[config.mk]
export PLATFORM = asap7
export DESIGN_NAME = bin2bcd_seq_flat
export DESIGN_NICKNAME = d
export VERILOG_FILES = /design/src/rtl/bin2bcd_seq_if.sv /design/src/rtl/bin2bcd_seq.sv /design/src/flat_wrapper.sv
export SDC_FILE = /design/constraint.sdc
export NUM_CORES = 1
export LEC_CHECK = 0
export BUFFER_PORTS_ARGS = -buffer_cell BUFx2_ASAP7_75t_R
export CAP_MARGIN = 20
export CORE_ASPECT_RATIO = 0.5
export CORE_MARGIN = 1
export CORE_UTILIZATION = 37
export CORNER = BC
export CTS_CLUSTER_DIAMETER = 20
export DETAILED_ROUTE_END_ITERATION = 12
export PLACE_DENSITY = 0.68
export SLEW_MARGIN = 20
export SYNTH_ARGS = -nofsm -noshare
export SYNTH_HDL_FRONTEND = slang
export SYNTH_SLANG_ARGS = --single-unit
[constraint.sdc]
# times in ps, capacitances in fF
create_clock -name clk -period 260 [get_ports clk]
set_input_delay 78 -clock clk [delete_from_list [all_inputs] [get_ports clk]]
set_output_delay 78 -clock clk [all_outputs]
set_load 1 [all_outputs]
[src/rtl/bin2bcd_seq_if.sv]
// bin2bcd_seq_if: handshake/result bundle for bin2bcd_seq.
// Ports: din/din_valid (request), din_ready (accept), bcd/ovf/done (result).
// master = value source, slave = converter.
interface bin2bcd_seq_if;
  logic [15:0] din;
  logic        din_valid;
  logic        din_ready;
  logic [15:0] bcd;
  logic        ovf;
  logic        done;
  modport master (output din, din_valid, input din_ready, bcd, ovf, done);
  modport slave (input din, din_valid, output din_ready, bcd, ovf, done);
endinterface

[src/rtl/bin2bcd_seq.sv]
// bin2bcd_seq: sequential 16-bit binary to 4-digit packed BCD, one double-dabble step per clock.
// Ports: clk, reset_b (sync, active-low), io (slave: din/din_valid in; din_ready/bcd/ovf/done out).
module bin2bcd_seq #(
  parameter bit HEX_FALLBACK = 1'b1
) (
  input logic         clk,
  input logic         reset_b,
  bin2bcd_seq_if.slave io
);
  typedef enum logic {IDLE, SHIFT} state_t;
  state_t      state_q, state_d;
  logic [15:0] sh_q, sh_d, hold_q, hold_d, bcd_q, bcd_d;
  logic [19:0] acc_q, acc_d, adj, acc_nx;
  logic [4:0]  cnt_q, cnt_d;
  logic        ovf_q, ovf_d, done_q, done_d, ovf_nx;
  // add-3 on every digit >= 5, all five in parallel, ahead of the shift
  for (genvar d = 0; d < 5; d++) begin : g_adj
    assign adj[4*d+:4] = acc_q[4*d+:4] + (acc_q[4*d+:4] >= 4'd5 ? 4'd3 : 4'd0);
  end
  assign acc_nx = {adj[18:0], sh_q[15]};
  assign ovf_nx = |acc_nx[19:16];
  always_comb begin
    state_d = state_q;
    sh_d    = sh_q;
    hold_d  = hold_q;
    acc_d   = acc_q;
    cnt_d   = cnt_q;
    bcd_d   = bcd_q;
    ovf_d   = ovf_q;
    done_d  = 1'b0;
    if (state_q == IDLE) begin
      if (io.din_valid) begin
        state_d = SHIFT;
        sh_d    = io.din;
        hold_d  = io.din;
        acc_d   = '0;
        cnt_d   = '0;
      end
    end else begin
      acc_d = acc_nx;
      sh_d  = {sh_q[14:0], 1'b0};
      cnt_d = cnt_q + 5'd1;
      if (cnt_q == 5'd15) begin
        state_d = IDLE;
        ovf_d   = ovf_nx;
        bcd_d   = (ovf_nx && HEX_FALLBACK) ? hold_q : acc_nx[15:0];
        done_d  = 1'b1;
      end
    end
  end
  always_ff @(posedge clk) begin
    if (!reset_b) begin
      state_q <= IDLE;
      sh_q    <= '0;
      hold_q  <= '0;
      acc_q   <= '0;
      cnt_q   <= '0;
      bcd_q   <= '0;
      ovf_q   <= 1'b0;
      done_q  <= 1'b0;
    end else begin
      state_q <= state_d;
      sh_q    <= sh_d;
      hold_q  <= hold_d;
      acc_q   <= acc_d;
      cnt_q   <= cnt_d;
      bcd_q   <= bcd_d;
      ovf_q   <= ovf_d;
      done_q  <= done_d;
    end
  end
  assign io.din_ready = state_q == IDLE;
  assign io.bcd       = bcd_q;
  assign io.ovf       = ovf_q;
  assign io.done      = done_q;
endmodule

[src/flat_wrapper.sv]
// flat-port wrapper written by rule: the top's interface ports become plain ports
module bin2bcd_seq_flat 
#(
  parameter bit HEX_FALLBACK = 1'b1
)
  (clk, reset_b, io_din, io_din_valid, io_din_ready, io_bcd, io_ovf, io_done);
  bin2bcd_seq_if io_i ();
  input logic clk;
  input logic reset_b;
  input wire logic [$bits(io_i.din)-1:0] io_din;
  input wire logic [$bits(io_i.din_valid)-1:0] io_din_valid;
  output wire logic [$bits(io_i.din_ready)-1:0] io_din_ready;
  output wire logic [$bits(io_i.bcd)-1:0] io_bcd;
  output wire logic [$bits(io_i.ovf)-1:0] io_ovf;
  output wire logic [$bits(io_i.done)-1:0] io_done;
  assign io_i.din = io_din;
  assign io_i.din_valid = io_din_valid;
  assign io_din_ready = io_i.din_ready;
  assign io_bcd = io_i.bcd;
  assign io_ovf = io_i.ovf;
  assign io_done = io_i.done;
  bin2bcd_seq #(.HEX_FALLBACK(HEX_FALLBACK)) u_core (.clk(clk), .reset_b(reset_b), .io(io_i));
endmodule
Yosys cells after proc, flatten, opt, wreduce, memory -nomap -nowiden
Cells that the tools add are included.
{ "classes": {"add_sub_neg": 6, "magnitude_cmp": 5, "n_eq_ne": 1, "muxes": 16, "bitwise_logic": 2, "n_reduce_logical": 6} }
{ "ops": {"columns": ["op", "count"], "rows": [
  ["$mux 16", 3],
  ["$mux 20", 2],
  ["$ge 4x3->1 const B", 5],
  ["$add 4x4->4", 4],
  ["$mux 2", 5],
  ["$mux 5", 2],
  ["$reduce_and 2->1", 3],
  ["$add 5x1->5 const B", 1],
  ["$eq 5x4->1 const B", 1],
  ["$mux 1", 4],
  ["$reduce_or 4->1", 1],
  ["$add 3x3->3", 1],
  ["$not 1->1", 2],
  ["$reduce_bool 2->1", 1],
  ["$reduce_or 2->1", 1]
]} }
{ "totals": {"register_bits": 76, "input_bits": 19, "word_cells": 45} }

Longest topological paths before layout
Gate-level depths: netlist (run 1).
{ "depth": {"word_depth": 5, "mapped_depth": 6, "ltp_nobuf": 5} }

Worst setup path after synthesis (run 1)
Ideal clock, no wire load.
{ "synth_timing": {"path_type": "input-to-reg", "from": "input reset_b", "to": "register u_core.bcd_q[15] (netlist: u_core.io.bcd[15])", "setup_ps": 15.3, "arrival_time_ps": 187.0, "path_slack_ps": 57.7, "path_stages": 6, "cell_sequence": "INVx2 > OR3x1 > BUFx6f > INVx8 > AND5x1 > AO221x2"} }
{ "synth_rtl": {"columns": ["element", "line_no", "source"], "rows": [
  ["start, declared", "flat_wrapper.sv:9", "input logic reset_b;"],
  ["end signal, assigned", "bin2bcd_seq.sv:58", "bcd_q <= '0;"],
  ["end signal, assigned", "bin2bcd_seq.sv:67", "bcd_q <= bcd_d;"],
  ["end, declared", "bin2bcd_seq.sv:12", "logic [15:0] sh_q, sh_d, hold_q, hold_d, bcd_q, bcd_d;"]
]} }

Worst setup path in the final report (run 1)
{ "layout_timing": {"from": "register u_core.state_q", "to": "output io_din_ready"} }
{ "layout_via": {"elab_chain_len": 1} }
{ "layout_rtl": {"columns": ["element", "line_no", "source"], "rows": [
  ["start, declared", "bin2bcd_seq.sv:11", "state_t state_q, state_d;"],
  ["start signal, assigned", "bin2bcd_seq.sv:62", "state_q <= state_d;"],
  ["$not 1->1 (no source line)", null, null],
  ["end, declared", "flat_wrapper.sv:12", "output wire logic [$bits(io_i.din_ready)-1:0] io_din_ready;"]
]} }
Every way passes these cells.

==> results_tabular.tex, run 1 <==
\begin{tabular}{lr}
\hline
Metric & Value \\
\hline
\multicolumn{2}{l}{\textbf{Synth}} \\
\quad Number of warning messages in the yosys log & 1 \\
\quad Top cell type's share of synthesized area & 40.3\% \\
\quad Largest cells by area after synthesis & DFFHQNx1\_ASAP7\_75t\_R 40\%, NAND2x1\_ASAP7\_75t\_R 8.1\%, OA211x2\_ASAP7\_75t\_R 7.6\% \\
\quad Share of synthesized area occupied by flip-flops and latches & about two fifths \\
\quad Main synth FF type & DFFHQNx1\_ASAP7\_75t\_R \\
\quad Cell area after technology mapping & 55.0 µm² \\
\quad Post-synth cell types & 30 \\
\quad Leading cell type by number of instances after synthesis & DFFHQNx1\_ASAP7\_75t\_R \\
\quad Library cell occupying the most area in the post-synthesis netlist & DFFHQNx1\_ASAP7\_75t\_R \\
\quad Synthesized netlist net count & around 430 \\
\quad Commonest cells in the synthesized netlist & 76 x DFFHQNx1\_ASAP7\_75t\_R, 51 x NAND2x1\_ASAP7\_75t\_R, 36 x OA211x2\_ASAP7\_75t\_R \\
\quad Post-synthesis average cell area & 0.133 µm² \\
\quad Flip-flop and latch count after synthesis & between 70 and 80 \\
\quad Async set-or-reset flop fraction in the synthesized netlist & 0\% \\
\quad Gate count of the mapped netlist & $\sim$410 \\
\multicolumn{2}{l}{\textbf{Global routing}} \\
\quad Global routing M4 resource utilization & between 2 and 2.5\% \\
\quad Global routing usage on M3 & around an eighth \\
\quad Global routing M2 resource utilization & between 10\% and 20\% \\
\quad Overall global routing resource usage & 6.79\% \\
\quad Vias in the first global route & about 3.5k \\
\quad Maximum number of pins on one net before global-route repair & 39 \\
\quad Most used routing layer in global routing & M2 \\
\quad Grt ovf & 0 \\
\quad First-pass GRT wire length & between 1500 and 2000 µm \\
\multicolumn{2}{l}{\textbf{Drt}} \\
\quad Total vias in the final route & 3803 \\
\quad Antenna Nets Post-Route & 0 \\
\quad Average detailed-routed wire length per instance & between 2 and 2.5 µm \\
\quad DRC violation total after the first TritonRoute iteration & 131 \\
\quad Final wirelength & 1100 µm \\
\quad \# DRC & 0 \\
\quad Vias per Instance & between 7 and 8 \\
\quad Length of the first detailed-routing pass in iterations & 4 \\
\multicolumn{2}{l}{\textbf{Clocking}} \\
\quad Total clock sinks & 76 \\
\quad Buffer levels on the longest clock path & 2 \\
\quad Post-cts repair resize count & 0 \\
\quad Post-CTS setup buffer count & 0 \\
\quad Hold bufs inserted after CTS & 0 \\
\quad H-Tree Depth & 3 \\
\quad CTS Root Buffer Type & BUFx4\_ASAP7\_75t\_R \\
\quad Inserted Clock Buffers & 9 \\
\quad Clock latency on the worst-skew pair & about 48 ps \\
\quad Clock tree from TritonCTS & done \\
\quad Clock slew seen by the registers of the worst setup and hold paths & about 18 ps \\
\multicolumn{2}{l}{\textbf{STA}} \\
\quad Worst-margin pin slew & 115 ps \\
\quad Final worst slack & approximately 33 ps \\
\quad Maximum operating frequency & between 4000 and 5000 MHz \\
\quad Worst clock skew & slightly above 3 ps \\
\quad Finish-stage setup viols & 0 \\
\quad Setup repair after global routing missed its margin & no \\
\quad Crit path time final & about 230 ps \\
\quad Slew margin rel. & around 64\% \\
\quad Number of hold-slack violations in the final timing report & 0 \\
\quad Fin. max-slew vios & 0 \\
\quad Period Utilization, post-route & 87.2\% \\
\quad Accumulated negative setup slack & 0 ps \\
\multicolumn{2}{l}{\textbf{Power and ir drop}} \\
\quad Cell leakage power & $\sim$37 nW \\
\quad PwrDens & 15600 nW/µm² \\
\quad Worst supply voltage drop on vdd & about 0.0036 V \\
\quad Total power of the final layout & 929 µW \\
\multicolumn{2}{l}{\textbf{Worst setup path}} \\
\quad Startpoint kind of the worst setup timing path & flip-flop \\
\quad Largest stage delay, worst path & just over 40 ps \\
\quad Worst-path cell with the longest stage delay & DFFHQNx1\_ASAP7\_75t\_R \\
\quad Data required time of the critical path & around 180 ps \\
\quad Cell chain of the critical path & BUFx3 > BUFx2 \\
\quad Crit-path max FO & 38 \\
\quad Arrival time of the worst setup path & about 150 ps \\
\quad Kind of end point of the critical path & primary output \\
\quad Critical Setup Path Class & flip-flop to primary output \\
\multicolumn{2}{l}{\textbf{Placed design}} \\
\quad Post-detailed-placement cell area & roughly 58 µm² \\
\quad Worst slack at placement & $\sim$36 ps \\
\quad Final HPWL DP & 751 µm \\
\quad Count of input and output buffers & 37 \\
\quad Number of instances in the placed design & roughly 490 \\
\quad RD Place Congestion & approximately 0.57 \\
\multicolumn{2}{l}{\textbf{Floorplanning}} \\
\quad Row count & 31 \\
\quad IO Pins & 38 \\
\quad Floorplan die area & 204 µm² \\
\quad Die height & 10.6 µm \\
\quad DIE WIDTH & $\sim$19 µm \\
\quad Starting Density & 38.2\% \\
\quad Floorplan Core Area & about 140 µm² \\
\multicolumn{2}{l}{\textbf{Cells and area}} \\
\quad Layout overhead on the synthesized area & 8.70\% \\
\quad Number of standard cells in the final layout excluding fillers & 501 \\
\quad Diode insertion count for antenna repair & 0 \\
\quad Nets & approximately 450 \\
\quad Share of layout cells above drive strength 1 & about a third \\
\quad Number of fillers in the final layout & approximately 700 \\
\quad Post-Layout Inst Area & around 60 µm² \\
\multicolumn{2}{l}{\textbf{Status}} \\
\quad Status & completed \\
\multicolumn{2}{l}{\textbf{Worst hold path}} \\
\quad Worst min-delay path class & flip-flop to flip-flop \\
\multicolumn{2}{l}{\textbf{Flow run}} \\
\quad MaxCap Viol Count & 0 \\
\hline
\end{tabular}
==> critical path: cells and delay by family, from the launching register on <==
kind / cells / cell delay [ps]
buffers and inverters: 2 / 58
flip-flops: 1 / 41
==> layout by cell type, fill, tap and decap left out <==
cell,instances
AO221x2_ASAP7_75t_R,1
BUFx24_ASAP7_75t_R,1
INVx8_ASAP7_75t_R,1
AND4x1_ASAP7_75t_R,8
INVx2_ASAP7_75t_R,1
DFFHQNx1_ASAP7_75t_R,76
OAI22x1_ASAP7_75t_R,4
AND3x1_ASAP7_75t_R,10
NOR2x1_ASAP7_75t_R,29
AOI211x1_ASAP7_75t_R,14
BUFx12_ASAP7_75t_R,2
BUFx2_ASAP7_75t_R,38
OR5x1_ASAP7_75t_R,1
BUFx4_ASAP7_75t_R,9
OR3x1_ASAP7_75t_R,16
OR2x2_ASAP7_75t_R,2
AO32x1_ASAP7_75t_R,8
INVx1_ASAP7_75t_R,31
NAND2x1_ASAP7_75t_R,51
OA21x2_ASAP7_75t_R,21
AND5x1_ASAP7_75t_R,1
BUFx3_ASAP7_75t_R,9
AND2x2_ASAP7_75t_R,9
XNOR2x2_ASAP7_75t_R,7
AOI21x1_ASAP7_75t_R,15
OA211x2_ASAP7_75t_R,36
AO221x1_ASAP7_75t_R,7
OR4x1_ASAP7_75t_R,7
AO22x1_ASAP7_75t_R,1
AO21x1_ASAP7_75t_R,10
INVx3_ASAP7_75t_R,1
BUFx4f_ASAP7_75t_R,2
OAI21x1_ASAP7_75t_R,10
==> metal layers <==
layer / routed length [µm] / share of wire (%)
M2: 506 / 46
M7: 0 / 0
M5: 36 / 3.3
M6: 0 / 0
M3: 476 / 43
M4: 78 / 7.1
==> cells by family (layout without fill, tap and decap cells) <==
| logic type | Yosys count | in the layout | synth area share (%) |
|---|---|---|---|
| AO/OA/AOI/OAI | 127 | 127 | 28.0 |
| XOR/XNOR | 7 | 7 | 2.04 |
| buffers and inverters | 68 | 95 | 7.77 |
| flip-flops | 76 | 76 | 40.3 |
| AND/OR/NAND/NOR | 134 | 134 | 21.8 |
==> per-stage QoR <==
| step | util (%) | hold WS (ps) |
|---|---|---|
| 6_report | 41.6 | 38.5 |
| 5_1_grt | 41.6 | 40.2 |
| 4_1_cts | 41.6 | 38.7 |
| 3_5_place_dp | 40.0 | 39.1 |
| 3_3_place_gp | 40.0 | 38.9 |
| 2_1_floorplan | - | 38.1 |
==> layout make-up <==
cell class	count	area, µm²	share of cell area [%]
flip-flops and latches	76	22.2	37.1
multi-input cells	268	28.5	47.8
clock buffers	15	2.13	3.56
well taps	62	1.81	3.03
clock inverters	1	0.0729	0.122
repair buffers	46	3.48	5.83
inverters	33	1.56	2.61
==> sequential cells by signal, indices dropped and copies added (netlist names) <==
| register | flops |
|---|---|
| u_core.sh_q | 16 |
| u_core.io.done | 1 |
| u_core.io.bcd | 16 |
| u_core.acc_q | 20 |
| u_core.hold_q | 16 |
| u_core.io.ovf | 1 |
| u_core.state_q | 1 |
| u_core.cnt_q | 5 |
==> path summary, 6_finish.rpt <==
| check | startpoint | to | slack, ps | depth (start not counted) |
|---|---|---|---|---|
| worst max-delay path | u_core.state_q | io_din_ready | 33 | 2 |
| worst min-delay path | u_core.sh_q[9] | u_core.sh_q[10] | 38 | 1 |
| worst max register to register | u_core.cnt_q[0] | u_core.io.bcd[15] | 54 | 5 |
| worst min register to register | u_core.sh_q[9] | u_core.sh_q[10] | 38 | 1 |
==> power breakdown <==
part           internal (mW)  switching (mW)
registers              0.458          0.0140
logic                 0.0384          0.0486
clock network          0.210           0.160
total                  0.707           0.222
Note: power is estimated with default switching activity, not from simulation.
==> run 2, diff against run 1 <==
--- a/config.mk
+++ b/config.mk
@@ -7,13 +7,15 @@
 export LEC_CHECK = 0
 export BUFFER_PORTS_ARGS = -buffer_cell BUFx2_ASAP7_75t_R
 export CAP_MARGIN = 20
+export CELL_PAD_IN_SITES_DETAIL_PLACEMENT = 1
+export CELL_PAD_IN_SITES_GLOBAL_PLACEMENT = 1
 export CORE_ASPECT_RATIO = 0.5
 export CORE_MARGIN = 1
 export CORE_UTILIZATION = 37
 export CORNER = BC
 export CTS_CLUSTER_DIAMETER = 20
 export DETAILED_ROUTE_END_ITERATION = 12
-export PLACE_DENSITY = 0.68
+export PLACE_DENSITY = 0.78
 export SLEW_MARGIN = 20
 export SYNTH_ARGS = -nofsm -noshare
 export SYNTH_HDL_FRONTEND = slang
==> run 2 against run 1 <==
  * Hold slack improved by 0.41 ps
  * Worst setup slack got worse by 10 ps
  * Cell count unchanged
  * Sequential power about the same
  * Largest cell class unchanged
  * Critical path type unchanged
==> results_tabular.tex, run 2 (same netlist as run 1, synthesis figures left out) <==
\begin{tabular}{lr}
\hline
Metric & Value \\
\hline
\multicolumn{2}{l}{\textbf{Status}} \\
\quad Status & completed \\
\multicolumn{2}{l}{\textbf{Worst setup path}} \\
\quad Delay-heaviest family, CP & buffers and inverters \\
\quad Worst-path cell with the longest stage delay & DFFHQNx1\_ASAP7\_75t\_R \\
\quad Crit. path cell count & 2 (unchanged) \\
\quad Critical Setup Path Class & flip-flop to primary output \\
\quad Crit-path max FO & 38 (unchanged) \\
\quad Cell chain of the critical path & BUFx3 > BUFx2 \\
\quad Kind of end point of the critical path & primary output \\
\quad Cell count of the worst reg-to-reg path & 5 (unchanged) \\
\quad Total buffers and inverters traversed by the critical path & 2 (unchanged) \\
\quad Largest stage delay, worst path & 42 ps (about the same) \\
\quad Arrival time of the worst setup path & 159 ps (+10 ps) \\
\quad Data required time of the critical path & 182 ps (about the same) \\
\quad Startpoint kind of the worst setup timing path & flip-flop \\
\multicolumn{2}{l}{\textbf{Drt}} \\
\quad M3 WL post-DR & 531 µm (+12\%) \\
\quad Total vias in the final route & 3886 (+2.2\%) \\
\quad \# DRC & 0 (unchanged) \\
\quad Routed wire length on M4 & 68 µm (-13\%) \\
\quad Length of the first detailed-routing pass in iterations & 3 (-1) \\
\quad DRC violation total after the first TritonRoute iteration & 114 (-13\%) \\
\quad Final wirelength & 1160 µm (+5.3\%) \\
\quad Average detailed-routed wire length per instance & 2.31 µm (+5.3\%) \\
\quad M2 routed wirelength after detailed routing & 519 µm (+2.6\%) \\
\quad Highest metal used & M5 \\
\quad Antenna Nets Post-Route & 0 (unchanged) \\
\quad Vias per Instance & 7.76 (+2.2\%) \\
\multicolumn{2}{l}{\textbf{Flow run}} \\
\quad MaxCap Viol Count & 0 (unchanged) \\
\multicolumn{2}{l}{\textbf{STA}} \\
\quad Slew margin rel. & 65.2\% (+1.1 points) \\
\quad Crit path time final & 237 ps (+10.0 ps) \\
\quad Maximum operating frequency & 4220 MHz (-4.2\%) \\
\quad Finish-stage setup viols & 0 (unchanged) \\
\quad Worst clock skew & 3.00 ps (-0.0146 ps) \\
\quad Setup repair after global routing missed its margin & no \\
\quad Worst-margin pin slew & 111 ps (-3.55 ps) \\
\quad Number of hold-slack violations in the final timing report & 0 (unchanged) \\
\quad Fin. max-slew vios & 0 (unchanged) \\
\quad Period Utilization, post-route & 91.1\% (+3.9 points) \\
\quad Accumulated negative setup slack & 0 ps (unchanged) \\
\multicolumn{2}{l}{\textbf{Clocking}} \\
\quad Post-cts repair resize count & 0 (unchanged) \\
\quad H-Tree Depth & 3 (unchanged) \\
\quad Post-CTS setup buffer count & 0 (unchanged) \\
\quad Clock latency on the worst-skew pair & 48 ps (about the same) \\
\quad Clock tree from TritonCTS & done \\
\quad Hold bufs inserted after CTS & 0 (unchanged) \\
\quad Inserted Clock Buffers & 9 (unchanged) \\
\quad Buffer levels on the longest clock path & 2 (unchanged) \\
\quad CTS Root Buffer Type & BUFx4\_ASAP7\_75t\_R \\
\quad Clock slew seen by the registers of the worst setup and hold paths & 19 ps (about the same) \\
\quad Total clock sinks & 76 (unchanged) \\
\multicolumn{2}{l}{\textbf{Cells and area}} \\
\quad Biggest register & u\_core.acc\_q \\
\quad Layout overhead on the synthesized area & 7.98\% \\
\quad Diode insertion count for antenna repair & 0 (unchanged) \\
\quad Share of layout cells above drive strength 1 & 31.9\% (unchanged) \\
\quad Commonest cells after routing, fill and taps aside & 76 x DFFHQNx1\_ASAP7\_75t\_R, 51 x NAND2x1\_ASAP7\_75t\_R, 39 x BUFx2\_ASAP7\_75t\_R, 36 x OA211x2\_ASAP7\_75t\_R, 31 x INVx1\_ASAP7\_75t\_R \\
\quad Number of fillers in the final layout & 880 (+25\%) \\
\quad Nets & 453 (unchanged) \\
\quad Number of flip-flops under the largest register name & 20 (unchanged) \\
\quad Most frequent standard cell in the layout excluding fill and tap cells & DFFHQNx1\_ASAP7\_75t\_R \\
\multicolumn{2}{l}{\textbf{Floorplanning}} \\
\quad Floorplan Core Area & 144 µm² (unchanged) \\
\quad IO Pins & 38 (unchanged) \\
\quad Starting Density & 38.2\% (unchanged) \\
\quad Floorplan die area & 204 µm² (unchanged) \\
\quad Die height & 10.6 µm (unchanged) \\
\quad DIE WIDTH & 19.2 µm (unchanged) \\
\quad Row count & 31 (unchanged) \\
\multicolumn{2}{l}{\textbf{Power and ir drop}} \\
\quad Sw frac & 25.8\% (+1.9 points) \\
\quad Internal power of the cells & 647 µW (-8.5\%) \\
\quad Cell leakage power & 36.8 nW (-1.1\%) \\
\quad PwrDens & 14700 nW/µm² (-5.6\%) \\
\quad Sequential power share & 54.3\% (+3.5 points) \\
\quad Clock power share & 35.7\% (-4.1 points) \\
\quad Worst supply voltage drop on vdd & 0.00278 V (-22\%) \\
\quad Net Sw Power & 225 µW (+1.1\%) \\
\quad Relative contribution of combinational cells to total power & 10.0\% (+0.6 points) \\
\quad Total power of the final layout & 871 µW (-6.2\%) \\
\multicolumn{2}{l}{\textbf{Placed design}} \\
\quad Count of input and output buffers & 37 (unchanged) \\
\quad RD Place Congestion & 0.555 (-2.9\%) \\
\quad Final HPWL DP & 806 µm (+7.2\%) \\
\multicolumn{2}{l}{\textbf{Global routing}} \\
\quad Grt ovf & 0 (unchanged) \\
\quad Vias in the first global route & 3633 (+5.0\%) \\
\quad Maximum number of pins on one net before global-route repair & 39 (unchanged) \\
\quad Overall global routing resource usage & 7.22\% (+0.44 points) \\
\quad First-pass GRT wire length & 1840 µm (+5.9\%) \\
\multicolumn{2}{l}{\textbf{Worst hold path}} \\
\quad Worst min-delay path class & flip-flop to flip-flop \\
\quad Instance count along the most critical hold path & 1 (unchanged) \\
\hline
\end{tabular}
-- run 2: through the flow --
| stage | cells | hold slack [ps] | util (%) | area (µm²) | setup slack [ps] |
|---|---|---|---|---|---|
| after floorplan | 412 | 38.1 | - | 55.0 | 57.7 |
| after global placement | 485 | 39.0 | 40.1 | 57.6 | 36.5 |
| after detailed placement | 485 | 39.0 | 40.1 | 57.6 | 32.8 |
| after CTS | 501 | 39.3 | 41.3 | 59.4 | 23.0 |
| after global routing | 501 | 40.8 | 41.3 | 59.4 | 16.5 |
| final | 501 | 38.9 | 41.3 | 59.4 | 23.1 |
-- run 2: final timing paths --
path | slack [ps] | startpoint | to
max | 23 | u_core.state_q | io_din_ready
min | 39 | u_core.sh_q[8] | u_core.sh_q[9]
max reg2reg | 57 | u_core.cnt_q[2] | u_core.io.bcd[15]
min reg2reg | 39 | u_core.sh_q[8] | u_core.sh_q[9]
-- run 2: cell type report --
type	instances	area (µm²)	area share (%)
inverter	33	1.56	2.63
multi-input combinational	268	28.5	48.1
clock inverter	3	0.219	0.368
clock buffer	13	1.53	2.58
sequential	76	22.2	37.3
tap	62	1.81	3.05
timing repair buffer	46	3.54	5.97
-- run 2: layer usage --
layer / track usage (%) / up-vias
M7: 0 / -
M6: 0 / 0
M5: 2.43 / 0
M4: 1.93 / 40
M3: 13.4 / 165
M2: 17.5 / 2190
M1: - / 1491
-- run 2: power groups by stage --
stage	Combinational, mW	Sequential, mW	Clock [mW]
after floorplan	0.0725	0.486	0
after detailed placement	0.0875	0.489	0
after global placement	0.0869	0.489	0
final	0.0874	0.473	0.311
after global routing	0.0921	0.474	0.326
after CTS	0.0880	0.473	0.312
==> run 3, diff against run 2 <==
--- a/config.mk
+++ b/config.mk
@@ -15,6 +15,7 @@
 export CORNER = BC
 export CTS_CLUSTER_DIAMETER = 20
 export DETAILED_ROUTE_END_ITERATION = 12
+export GPL_TIMING_DRIVEN = 0
 export PLACE_DENSITY = 0.78
 export SLEW_MARGIN = 20
 export SYNTH_ARGS = -nofsm -noshare
==> run 3 against run 2 <==
  * Final area up 3.4%
  * Power is 3.0% higher
  * Clock skew up 0.80 ps
  * Worst setup slack improved by 31 ps
  * Highest routed layer unchanged
  * Critical path type is now flip-flop to flip-flop
  * Combinational power is 6.2% higher
  * Hold slack improved by 0.57 ps
  * Utilization increased by 1.4 points
  * Non-clock buffer count up 26
  * Global-route usage is 0.23 points higher
==> results_tabular.tex, run 3 (same netlist as run 1, synthesis figures left out) <==
\begin{tabular}{lr}
\hline
Metric & Value \\
\hline
\multicolumn{2}{l}{\textbf{STA}} \\
\quad Period Utilization, post-route & 79.1\% (-12 points) \\
\quad Fin. max-slew vios & 0 (unchanged) \\
\quad Finish-stage setup viols & 0 (unchanged) \\
\quad Worst clock skew & 3.81 ps (+0.804 ps) \\
\quad Worst-margin pin slew & 55.3 ps (-56.2 ps) \\
\quad Number of hold-slack violations in the final timing report & 0 (unchanged) \\
\quad Setup repair after global routing missed its margin & no \\
\quad Maximum operating frequency & 4860 MHz (+15\%) \\
\quad Accumulated negative setup slack & 0 ps (unchanged) \\
\quad Slew margin rel. & 82.7\% (+18 points) \\
\quad Crit path time final & 206 ps (-31.3 ps) \\
\multicolumn{2}{l}{\textbf{Worst setup path}} \\
\quad Crit-path max FO & 9 (-76\%) \\
\quad Arrival time of the worst setup path & 246 ps (+87 ps) \\
\quad Terminus of the critical flop-to-flop path & u\_core.io.bcd[15] \\
\quad Critical Setup Path Class & flip-flop to flip-flop \\
\quad Startpoint kind of the worst setup timing path & flip-flop \\
\quad Kind of end point of the critical path & flip-flop \\
\quad Worst reg2reg path startpoint & u\_core.cnt\_q[2] \\
\quad Cell count of the worst reg-to-reg path & 6 (+1) \\
\quad Register-to-register setup slack & 54 ps (-2 ps) \\
\quad Data required time of the critical path & 300 ps (+118 ps) \\
\multicolumn{2}{l}{\textbf{Cells and area}} \\
\quad Biggest register & u\_core.acc\_q \\
\quad Utilization after layout & 42.7\% (+1.4 points) \\
\quad Layout overhead on the synthesized area & 11.7\% \\
\quad Number of flip-flops under the largest register name & 20 (unchanged) \\
\quad Diode insertion count for antenna repair & 0 (unchanged) \\
\quad Commonest cells after routing, fill and taps aside & 76 x DFFHQNx1\_ASAP7\_75t\_R, 68 x BUFx2\_ASAP7\_75t\_R, 51 x NAND2x1\_ASAP7\_75t\_R, 36 x OA211x2\_ASAP7\_75t\_R, 31 x INVx1\_ASAP7\_75t\_R \\
\quad Most frequent standard cell in the layout excluding fill and tap cells & DFFHQNx1\_ASAP7\_75t\_R \\
\quad Nets & 479 (+5.7\%) \\
\quad Number of standard cells in the final layout excluding fillers & 527 (+5.2\%) \\
\quad Share of layout cells above drive strength 1 & 35.7\% (+3.8 points) \\
\quad Post-Layout Inst Area & 61.4 µm² (+3.4\%) \\
\multicolumn{2}{l}{\textbf{Floorplanning}} \\
\quad Die height & 10.6 µm (unchanged) \\
\quad Floorplan die area & 204 µm² (unchanged) \\
\quad Row count & 31 (unchanged) \\
\quad DIE WIDTH & 19.2 µm (unchanged) \\
\quad Starting Density & 38.2\% (unchanged) \\
\quad Floorplan Core Area & 144 µm² (unchanged) \\
\quad IO Pins & 38 (unchanged) \\
\multicolumn{2}{l}{\textbf{Clocking}} \\
\quad Clock latency on the worst-skew pair & 49 ps (about the same) \\
\quad Hold bufs inserted after CTS & 0 (unchanged) \\
\quad Post-cts repair resize count & 0 (unchanged) \\
\quad Total clock sinks & 76 (unchanged) \\
\quad Buffer levels on the longest clock path & 2 (unchanged) \\
\quad CTS Root Buffer Type & BUFx4\_ASAP7\_75t\_R \\
\quad Inserted Clock Buffers & 9 (unchanged) \\
\quad Clock tree from TritonCTS & done \\
\quad H-Tree Depth & 3 (unchanged) \\
\quad Post-CTS setup buffer count & 0 (unchanged) \\
\quad Clock slew seen by the registers of the worst setup and hold paths & 18 ps (about the same) \\
\multicolumn{2}{l}{\textbf{Global routing}} \\
\quad Maximum number of pins on one net before global-route repair & 13 (-67\%) \\
\quad Vias in the first global route & 3672 (+1.1\%) \\
\quad First-pass GRT wire length & 1890 µm (+3.0\%) \\
\quad Overall global routing resource usage & 7.45\% (+0.23 points) \\
\quad Grt ovf & 0 (unchanged) \\
\multicolumn{2}{l}{\textbf{Drt}} \\
\quad Final wirelength & 1220 µm (+5.7\%) \\
\quad Antenna Nets Post-Route & 0 (unchanged) \\
\quad Total vias in the final route & 3934 (+1.2\%) \\
\quad Routed wire length on M4 & 91 µm (+34\%) \\
\quad M3 WL post-DR & 551 µm (+3.8\%) \\
\quad \# DRC & 0 (unchanged) \\
\quad Vias per Instance & 7.46 (-3.8\%) \\
\quad DRC violation total after the first TritonRoute iteration & 108 (-5.3\%) \\
\quad Length of the first detailed-routing pass in iterations & 4 (+1) \\
\quad M2 routed wirelength after detailed routing & 555 µm (+6.9\%) \\
\quad Average detailed-routed wire length per instance & 2.32 µm (+0.50\%) \\
\quad Highest metal used & M5 \\
\multicolumn{2}{l}{\textbf{Worst hold path}} \\
\quad Worst min-delay path class & flip-flop to flip-flop \\
\quad Terminating pin of the worst hold path & u\_core.sh\_q[10] \\
\quad Worst hold start & u\_core.sh\_q[9] \\
\quad Instance count along the most critical hold path & 1 (unchanged) \\
\multicolumn{2}{l}{\textbf{Power and ir drop}} \\
\quad Sequential power share & 52.7\% (-1.6 points) \\
\quad Net Sw Power & 228 µW (+1.6\%) \\
\quad Internal power of the cells & 669 µW (+3.4\%) \\
\quad Relative contribution of combinational cells to total power & 10.3\% (+0.3 points) \\
\quad Worst supply voltage drop on vdd & 0.00337 V (+21\%) \\
\quad PwrDens & 14600 nW/µm² (-0.47\%) \\
\quad Clock power share & 37.0\% (+1.3 points) \\
\quad Cell leakage power & 38.9 nW (+5.8\%) \\
\quad Sw frac & 25.4\% (-0.34 points) \\
\multicolumn{2}{l}{\textbf{Flow run}} \\
\quad MaxCap Viol Count & 0 (unchanged) \\
\multicolumn{2}{l}{\textbf{Placed design}} \\
\quad Number of instances in the placed design & 511 (+5.4\%) \\
\quad Post-detailed-placement cell area & 59.5 µm² (+3.2\%) \\
\quad RD Place Congestion & 0.546 (-1.6\%) \\
\quad Final HPWL DP & 908 µm (+13\%) \\
\quad Count of input and output buffers & 37 (unchanged) \\
\multicolumn{2}{l}{\textbf{Status}} \\
\quad Status & completed \\
\hline
\end{tabular}
==> run 3: cell types whose count changed in the layout (fill, tap and decap cells not counted), sizes merged <==
| cell | previous run | this run |
|---|---|---|
| INV | 36 | 35 |
| BUF | 59 | 86 |
==> run 3: worst max-delay path, cell delays in order (launching register included) <==
cell,delay [ps]
DFFHQNx1_ASAP7_75t_R,48
OR5x1_ASAP7_75t_R,45
OR3x1_ASAP7_75t_R,26
BUFx6f_ASAP7_75t_R,19
INVx8_ASAP7_75t_R,9
AND5x1_ASAP7_75t_R,30
AO221x2_ASAP7_75t_R,17
==> run 3: cell type report <==
class	instances	area (µm²)
buffer	35	2.71
sequential	76	22.2
clock buffer	14	1.78
tap	62	1.81
multi-input combinational	268	28.5
timing repair buffer	37	2.70
inverter	33	1.56
clock inverter	2	0.146
fill	895	82.3
==> run 3: worst max-delay path by stage <==
stage / startpoint / to / slack [ps] / cells past startpoint
6_report: u_core.cnt_q[2] / u_core.io.bcd[15] / 54 / 6
2_1_floorplan: reset_b / u_core.io.bcd[15] / 58 / 6
3_3_place_gp: reset_b / u_core.io.bcd[15] / 28 / 7
5_1_grt: u_core.cnt_q[2] / u_core.io.bcd[15] / 50 / 6
3_5_place_dp: reset_b / u_core.io.bcd[15] / 28 / 7
4_1_cts: u_core.cnt_q[2] / u_core.io.bcd[15] / 57 / 6
==> run 3: power groups by stage <==
stage                     Clock, mW  Combinational (mW)  Sequential (mW)
after global routing          0.345              0.0970            0.473
after floorplan                   0              0.0725            0.486
after CTS                     0.333              0.0930            0.473
final                         0.332              0.0928            0.473
after global placement            0              0.0922            0.488
after detailed placement          0              0.0927            0.489
==> run 3: metrics by stage <==
stage	worst slack, ps	power [mW]	hold WS (ps)
after floorplan	57.7	0.559	38.1
after global placement	28.0	0.581	39.1
after detailed placement	27.6	0.581	39.8
after CTS	56.6	0.899	39.1
after global routing	50.1	0.915	39.7
final	54.4	0.897	39.5
==> run 3: routing by layer <==
layer / up-vias / GRT usage, %
M1: 1543 / -
M7: - / 0
M6: 0 / 0
M4: 37 / 2.05
M2: 2177 / 18.4
M5: 0 / 1.66
M3: 177 / 14.1
